==> src/rtl/pearray_pkg.sv <==
// Shared types and default sizes for the PE-array feeder.
// Lanes are packed lane k at [k*DATA_WIDTH +: DATA_WIDTH].
package pearray_pkg;
  localparam int PENUM      = 8;
  localparam int DATA_WIDTH = 16;

  typedef logic [DATA_WIDTH-1:0] word_t;
  typedef word_t row_t [PENUM];

  typedef enum logic [1:0] {
    IDLE,
    BIAS,
    ACT,
    TAIL
  } feeder_state_e;
endpackage

==> src/rtl/pearray_row_packer.sv <==
// Collects one row of PENUM words lane by lane and presents the completed
// row (zero-padded past the current lane) together with a full strobe.
module pearray_row_packer #(
  parameter int PENUM      = 8,
  parameter int DATA_WIDTH = 16
) (
  input  logic                        clk,
  input  logic                        rst_n,
  input  logic                        wr_en,
  input  logic                        last,
  input  logic [DATA_WIDTH-1:0]       data,
  output logic                        lane_end,
  output logic                        full,
  output logic                        pad,
  output logic [PENUM*DATA_WIDTH-1:0] row
);
  localparam int LANE_W = (PENUM > 1) ? $clog2(PENUM) : 1;

  logic [LANE_W-1:0]     lane_q, lane_d;
  logic [DATA_WIDTH-1:0] shadow_q [PENUM];

  assign lane_end = (lane_q == LANE_W'(PENUM - 1));
  assign full     = wr_en && (lane_end || last);
  assign pad      = wr_en && last && !lane_end;

  always_comb begin
    lane_d = lane_q;
    if (full) begin
      lane_d = '0;
    end else if (wr_en) begin
      lane_d = lane_q + 1'b1;
    end
  end

  always_ff @(posedge clk or negedge rst_n) begin
    if (!rst_n) begin
      lane_q <= '0;
      for (int k = 0; k < PENUM; k++) shadow_q[k] <= '0;
    end else begin
      lane_q <= lane_d;
      if (wr_en) shadow_q[lane_q] <= data;
    end
  end

  // Lanes beyond the current one belong to an older row, so they read as zero.
  always_comb begin
    row = '0;
    for (int k = 0; k < PENUM; k++) begin
      if (LANE_W'(k) < lane_q) begin
        row[k*DATA_WIDTH +: DATA_WIDTH] = shadow_q[k];
      end else if (LANE_W'(k) == lane_q) begin
        row[k*DATA_WIDTH +: DATA_WIDTH] = data;
      end
    end
  end
endmodule

==> src/rtl/pearray_feeder.sv <==
// Unpacks a serial word stream into seed / bias row / activation rows for
// the PE array. Optional issued-row counter enabled by FEEDER_STATS_EN.
//
// state | meaning
// IDLE  | waiting for the tile seed word (goes to infifo)
// BIAS  | collecting the bias row
// ACT   | collecting activation rows, each issued over arr_valid/arr_ready
// TAIL  | last row issued, waiting for it to be consumed
module pearray_feeder #(
  parameter int PENUM      = pearray_pkg::PENUM,
  parameter int DATA_WIDTH = pearray_pkg::DATA_WIDTH
`ifdef FEEDER_STATS_EN
  , parameter int CNT_W    = 16
`endif
) (
  input  logic                        clk,
  input  logic                        rst_n,
  input  logic                        s_valid,
  output logic                        s_ready,
  input  logic [DATA_WIDTH-1:0]       s_data,
  input  logic                        s_last,
  output logic                        arr_valid,
  input  logic                        arr_ready,
  output logic [PENUM*DATA_WIDTH-1:0] iarray,
  output logic [PENUM*DATA_WIDTH-1:0] ibiasarray,
  output logic [DATA_WIDTH-1:0]       infifo,
  output logic                        tile_done,
  output logic                        err
`ifdef FEEDER_STATS_EN
  , output logic [CNT_W-1:0]          row_count
`endif
);
  import pearray_pkg::*;

  feeder_state_e state_q, state_d;

  logic [PENUM*DATA_WIDTH-1:0] iarray_q, ibias_q;
  logic [DATA_WIDTH-1:0]       infifo_q;
  logic                        arr_valid_q, arr_valid_d;
  logic                        tile_done_q;
  logic                        last_q, last_d;
  logic                        err_q, err_d;

  logic accept, consume;
  logic bias_wr, act_wr;
  logic bias_end, bias_full, bias_pad;
  logic act_end, act_full, act_pad;
  logic [PENUM*DATA_WIDTH-1:0] bias_row, act_row;
  logic unused_bias;

  assign accept  = s_valid && s_ready;
  assign consume = arr_valid_q && arr_ready;
  assign bias_wr = accept && (state_q == BIAS);
  assign act_wr  = accept && (state_q == ACT);

  pearray_row_packer #(.PENUM(PENUM), .DATA_WIDTH(DATA_WIDTH)) u_bias_packer (
    .clk      (clk),
    .rst_n    (rst_n),
    .wr_en    (bias_wr),
    .last     (1'b0),
    .data     (s_data),
    .lane_end (bias_end),
    .full     (bias_full),
    .pad      (bias_pad),
    .row      (bias_row)
  );

  pearray_row_packer #(.PENUM(PENUM), .DATA_WIDTH(DATA_WIDTH)) u_act_packer (
    .clk      (clk),
    .rst_n    (rst_n),
    .wr_en    (act_wr),
    .last     (s_last),
    .data     (s_data),
    .lane_end (act_end),
    .full     (act_full),
    .pad      (act_pad),
    .row      (act_row)
  );

  assign unused_bias = bias_end ^ bias_pad;

  // A word that would complete a row (full lane or early last) must wait
  // while the previous row is still unconsumed.
  always_comb begin
    s_ready = 1'b0;
    case (state_q)
      IDLE:    s_ready = 1'b1;
      BIAS:    s_ready = !arr_valid_q;
      ACT:     s_ready = !((act_end || s_last) && arr_valid_q && !arr_ready);
      default: s_ready = 1'b0;
    endcase
  end

  always_comb begin
    state_d = state_q;
    case (state_q)
      IDLE:    if (accept) state_d = BIAS;
      BIAS:    if (bias_full) state_d = ACT;
      ACT:     if (act_full && s_last) state_d = TAIL;
      TAIL:    if (consume) state_d = IDLE;
      default: state_d = IDLE;
    endcase
  end

  always_comb begin
    arr_valid_d = arr_valid_q;
    if (act_full) begin
      arr_valid_d = 1'b1;
    end else if (consume) begin
      arr_valid_d = 1'b0;
    end

    last_d = last_q;
    if (act_full && s_last) begin
      last_d = 1'b1;
    end else if (consume) begin
      last_d = 1'b0;
    end

    err_d = err_q || act_pad || bias_pad ||
            (accept && s_last && (state_q == IDLE || state_q == BIAS));
  end

  always_ff @(posedge clk or negedge rst_n) begin
    if (!rst_n) begin
      state_q     <= IDLE;
      iarray_q    <= '0;
      ibias_q     <= '0;
      infifo_q    <= '0;
      arr_valid_q <= 1'b0;
      tile_done_q <= 1'b0;
      last_q      <= 1'b0;
      err_q       <= 1'b0;
    end else begin
      state_q     <= state_d;
      arr_valid_q <= arr_valid_d;
      last_q      <= last_d;
      err_q       <= err_d;
      tile_done_q <= consume && last_q;
      if (accept && state_q == IDLE) infifo_q <= s_data;
      if (bias_full) ibias_q <= bias_row;
      if (act_full) iarray_q <= act_row;
    end
  end

  assign iarray     = iarray_q;
  assign ibiasarray = ibias_q;
  assign infifo     = infifo_q;
  assign arr_valid  = arr_valid_q;
  assign tile_done  = tile_done_q;
  assign err        = err_q;

`ifdef FEEDER_STATS_EN
  logic [CNT_W-1:0] row_count_q;

  always_ff @(posedge clk or negedge rst_n) begin
    if (!rst_n) begin
      row_count_q <= '0;
    end else if (consume && (row_count_q != '1)) begin
      row_count_q <= row_count_q + 1'b1;
    end
  end

  assign row_count = row_count_q;
`endif
endmodule

==> config.mk <==
export PLATFORM = ihp-sg13g2
export DESIGN_NAME = pearray_feeder
export DESIGN_NICKNAME = d
export VERILOG_FILES = /design/src/rtl/pearray_pkg.sv /design/src/rtl/pearray_row_packer.sv /design/src/rtl/pearray_feeder.sv
export SDC_FILE = /design/constraint.sdc
export NUM_CORES = 1
export LEC_CHECK = 0
export ABC_CLOCK_PERIOD_IN_PS = 1910
export BUFFER_PORTS_ARGS = -buffer_cell sg13g2_buf_4
export CORE_UTILIZATION = 40
export DETAILED_ROUTE_END_ITERATION = 10
export HOLD_SLACK_MARGIN = 0.12
export SYNTH_ARGS = -nofsm -noshare
export SYNTH_HDL_FRONTEND = slang
export SYNTH_SLANG_ARGS = --single-unit
==> constraint.sdc <==
create_clock -name clk -period 1.91 [get_ports clk]
set_clock_uncertainty 0.1 [all_clocks]
set_input_delay 0.2865 -clock clk [delete_from_list [all_inputs] [get_ports clk]]
set_output_delay 0.2865 -clock clk [all_outputs]
set_load 0.02 [all_outputs]
Word level (Yosys, flattened, before mapping)
Cells that the tools add are included.
Storage, ports and cells
  output and inout port bits: 276
  bits in registers: 540
  word-level logic and storage cells: 153
Cells by class
  bitwise operators: 2
  magnitude comparators: 18
  muxes and demuxes: 49
  reduce and logical (&&, ||, !) cells: 33
  $add $sub $neg: 2
  eq/ne operators: 23
Operators with widths (count)
  $mux 16: 32
  $bwmux 128: 2
  $demux 16 s3: 2
  $eq 3x3->1 const A: 8
  $lt 3x3->1 const A: 6
  $logic_and 1x1->1: 17
  $eq 2x3->1 const A: 4
  $lt 1x3->1 const A: 4
  $lt 2x3->1 const A: 4
  $mux 3: 4
  $ge 4x4->1 const B: 2
  $lt 4x1->1 const B: 2
  $mux 2: 4
  $not 3->4: 2
  $pmux 2 s4: 1
  $reduce_bool 2->1: 4
  $add 3x1->3 const B: 2
  $eq 1x3->1 const A: 2
  $eq 3x3->1 const B: 2
  $logic_not 3->1: 2
  $ne 2x2->1 const B: 3
  $eq 2x2->1 const B: 2
  $logic_not 1->1: 4
  $logic_or 1x1->1: 4
  6 further kinds: 8

Longest topological paths before layout
  word-level depth: 12
  gate-level depth with buffers: 9

Modules after synthesis
Synthesis repeated with hierarchy kept, for this count alone.
Second synthesis, totals
  cells, all modules: 1916
  area, all modules: 42469.6 um2
By module, submodules not included
  pearray_feeder: area an instance 19330.6 um2, instances 1, seq. area each 13618.9 um2, cells an instance 612
  pearray_row_packer at u_act_packer: area an instance 11570.4 um2, instances 1, seq. area each 5633.7 um2, cells an instance 652
  pearray_row_packer at u_bias_packer: area an instance 11568.6 um2, instances 1, seq. area each 5633.7 um2, cells an instance 652

Worst setup path after synthesis
OpenSTA, ideal clock, no wires.
  kind: in2reg
  start point: input s_last
  end point: register u_act_packer.shadow_q[21] (netlist name)
  stages: 8
  setup slack: 589 ps
  path buffers: 4
  arrival: 1098 ps
  cells stage by stage: buf_4 nand3b_1 buf_2 and4_1 nand2_1 buf_2 buf_4 mux2_1
On the way
  longest elaborated chain between the ends: 7
RTL lines
  from (decl): line pearray_feeder.sv:21  | input logic s_last,
  $logic_or 1x1->1: line pearray_feeder.sv:89  | ACT: s_ready = !((act_end || s_last) && arr_valid_q && !arr_ready);
  $logic_and 1x1->1 (2 in a row): line pearray_feeder.sv:89
  $logic_not 1->1: line pearray_feeder.sv:89
  $pmux 1 s3: line pearray_feeder.sv:86  | case (state_q)
  $logic_and 1x1->1: line pearray_feeder.sv:51  | assign accept = s_valid && s_ready;
  $logic_and 1x1->1: line pearray_feeder.sv:54  | assign act_wr = accept && (state_q == ACT);
  to (signal, indexed assignment): line pearray_row_packer.sv:41  | if (wr_en) shadow_q[lane_q] <= data;
  to (decl): line pearray_row_packer.sv:20  | logic [DATA_WIDTH-1:0] shadow_q [PENUM];
Every way passes these cells.
A chain may end at the register's enable or synchronous reset.

Worst setup path after layout
  start point: input s_valid
  end point: register ibias_q[37] (netlist: ibiasarray[37])
On the way
  longest elaborated chain between the ends: 3
RTL lines
  from (decl): line pearray_feeder.sv:18  | input logic s_valid,
  $logic_and 1x1->1: line pearray_feeder.sv:51
  $logic_and 1x1->1: line pearray_feeder.sv:53  | assign bias_wr = accept && (state_q == BIAS);
  $logic_and 1x1->1: line pearray_row_packer.sv:23  | assign full = wr_en && (lane_end || last);
  to (signal assigned): line pearray_feeder.sv:141  | if (bias_full) ibias_q <= bias_row;
  to (decl): line pearray_feeder.sv:37  | logic [PENUM*DATA_WIDTH-1:0] iarray_q, ibias_q;
Every way passes these cells.

==> impl_metrics.yaml <==
floorplanning:
  die_h_um: 348
  core-area_mm2: 0.0970
  initial_core_util_pct: 40.5
  io_pins: 297
  fp.dieW_um: 348
  taps: 0
  die_area_mm2: 0.121
  rows: 82
timing:
  max_freq_ghz: 0.542
  finalCriticalPeriod_ps: 1850
  fin_ws_ps: 64.4
  drv_fanout: 1
  setup-tns-final_ps: 0
  rsz0062_at_grt: "no"
  worstMarginPinSlew_ps: 364
  setup_viol: 0
  finalCritPeriodShare_pct: 96.6
  finalHoldViolations: 0
  slew_violations: 0
  whs_ps: 189
  slew_headroom_pct: 85.5
min_path:
  hold_path_depth: 1
  min_to: "u_bias_packer.lane_q[0]$_DFFE_PN0P_"
  min_from: "u_bias_packer.lane_q[0]$_DFFE_PN0P_"
  hold_path_class: "reg2reg"
cts:
  clock_sinks: 508
  clkTransAtPathRegs_ps: 20
  cts_buffer_depth: 3
  ctsHtreeMaxLevel: 4
  cts_tree: "built"
  numCtsBuffers: 81
  cts-root-buf: "buf_16"
  worstSkewPairLatency_ps: 340
cells_and_area:
  final_nets: 2150
  final_cells: 2128
  n_antenna_cell: 0
  drive_above_1_share_pct: 20.2
  layout_common_cells: "508 x dfrbpq_1, 448 x mux2_1, 304 x buf_4, 255 x buf_1, 90 x o21ai_1"
  syn2layout_area_growth_pct: 21.6
  final_common_cell: "dfrbpq_1"
  utilization_pct: 49.3
  final_area_mm2: 0.0478
global_routing:
  grt_pass1_vias: 15000
  grt_antenna_before_repair: 0
  grt_pass1_wl_um: 122000
  grt_max_degree: 17
  grtUsageTotal_pct: 8.83
  overflow: 0
worst_setup_path:
  critPathRequiredTime_ps: 2010
  cp-start-kind: "input pin"
  crit_chain: "dlygate4sd3_1 > buf_4 > nor2b_2 > and3_1 > nand3_1 > buf_1 > buf_2 > buf_1 > mux2_1"
  critical_path.most_common_cell: "buf_1"
  crit_path_max_fanout: 8
  crit_arrival_ps: 1940
  critical_path.startpoint: "s_valid"
  cpMaxStageDelayCell: "dlygate4sd3_1"
  rr_startpoint: "state_q[1]$_DFFE_PN0P_"
  worst-r2r-setup-slack_ps: 220
  critPathKind: "in2reg"
  r2r-end: "iarray[31]$_DFFE_PN0P_"
  crit_path_end_kind: "flip-flop"
  reg2regPathDepth: 8
  critPathMaxStageDelay_ps: 380
pwr:
  internal_power_mw: 31.4
  total_power_mw: 40.6
  switching_share_pct: 22.6
  p_switching_mw: 9.20
  pwr-share-clk_pct: 22.9
  p_leak_nw: 3490
  seqPwrFrac_pct: 54.3
  comb_power_share_pct: 22.8
  cellPowerDensity_mw_per_mm2: 849
  ir_drop_uv: 11500
place:
  place.gp.congestion: 0.513
  dp.cells: 2026
  io_buffers: 296
  dp_hpwl_um: 64100
  post-place-ws_ps: 143
  detailed_place.area_mm2: 0.0438
drt:
  viasPerCell: 6.38
  drt-pass1-iter-count: 4
  drtIter0Drc: 527
  vias: 13600
  wire_per_inst_um: 38.8
  wl_um: 82500
  drtAntennaViolNets: 0
  drc: 0
synth:
  ys_warn_count: 1
  synth-seq-cells: 508
  synthCells: 1590
  syn-cell-area_mm2: 0.0393
  synth-main-ff-cell: "dfrbpq_1"
  syn_nets: 1611
  avgSynthCellArea_um2: 24.7
  ys_types: 28
  seq_area_frac_synth_pct: 63.3
job:
  cap_violations: 0
outcome:
  status: "complete, but fails checks"
  violations: "max-fanout violations"
## what timing repair did
action,4_1_cts,5_1_grt
resized for setup,0,1
hold buffers,20,0
setup buffers,0,0
hold endpoints to repair,43,0
setup endpoints to repair,0,1
## critical path: cells and delay by family
kind / cells / cell delay (ps)
AND/OR/NAND/NOR: 3 / 490
multiplexers: 1 / 180
buffers and inverters: 5 / 980
## registers in the layout (all words and copies together) (netlist names)
signal and cells:
u_bias_packer.shadow_q 112, arr_valid 1, ibiasarray 128, u_act_packer.shadow_q 112
u_act_packer.lane_q 3, infifo 16, u_bias_packer.lane_q 3, state_q 2
err 1, iarray 128, tile_done 1, last_q 1
## logic make-up after synthesis
group | share of synthesized area (%)
compound gates | 4.36
xor+xnor | 0.111
buf+inv | 6.55
flops | 63.3
mux | 20.7
simple gates | 4.99
## metal layers
layer	track usage, %	routed length [um]	vias to the layer above	share of wire (%)
Metal1	-	-	6972	-
Metal2	20.8	42600	6472	52
Metal3	15.0	38600	124	47
Metal4	0.0624	1290	0	1.6
Metal5	0	0	-	0
## cell usage after synthesis (2+ instances only)
cell	instances	area, um^2
a21o_1	17	216
a21oi_1	52	472
a22oi_1	18	195
and2_1	6	54.4
and3_1	2	25.4
buf_1	72	523
buf_16	12	544
buf_2	19	172
buf_4	38	552
buf_8	20	472
dfrbpq_1	508	24900
inv_1	57	310
mux2_1	448	8130
nand2_1	59	428
nand2b_1	2	18.1
nand3_1	70	635
nand3b_1	4	50.8
nor2_1	57	414
nor2_2	3	32.7
nor2b_1	22	200
nor2b_2	2	25.4
nor3_1	5	45.4
o21ai_1	90	816
xnor2_1	3	43.5
## final cells by class
cell class              instances  area, um^2
clock buffers                  81        3670
clock inverters                 1        10.9
fillers                      5134       49200
inverters                      57         310
multi-input cells             864       11900
flip-flops and latches        508       24900
repair buffers                617        7080
## worst max path at each step
stage | endpoint | slack [ps] | depth (start not counted)
2_1_floorplan | u_act_packer.shadow_q[21]$_DFFE_PN0P_ | 590 | 8
3_3_place_gp | ibiasarray[97]$_DFFE_PN0P_ | 190 | 8
3_5_place_dp | ibiasarray[37]$_DFFE_PN0P_ | 140 | 8
4_1_cts | u_bias_packer.shadow_q[82]$_DFFE_PN0P_ | 100 | 7
5_1_grt | ibiasarray[37]$_DFFE_PN0P_ | 10 | 9
6_report | ibiasarray[37]$_DFFE_PN0P_ | 60 | 9
## power by group through the flow
stage	combinational, mW	clock (mW)	sequential (mW)
CTS	9.38	9.38	22.1
finish	9.25	9.32	22.0
floorplan	4.18	0	22.7
detailed placement	9.32	0	22.2
global route	9.99	9.77	22.4
global placement	9.20	0	22.1
No activity file was read; power rests on OpenSTA's default activity.
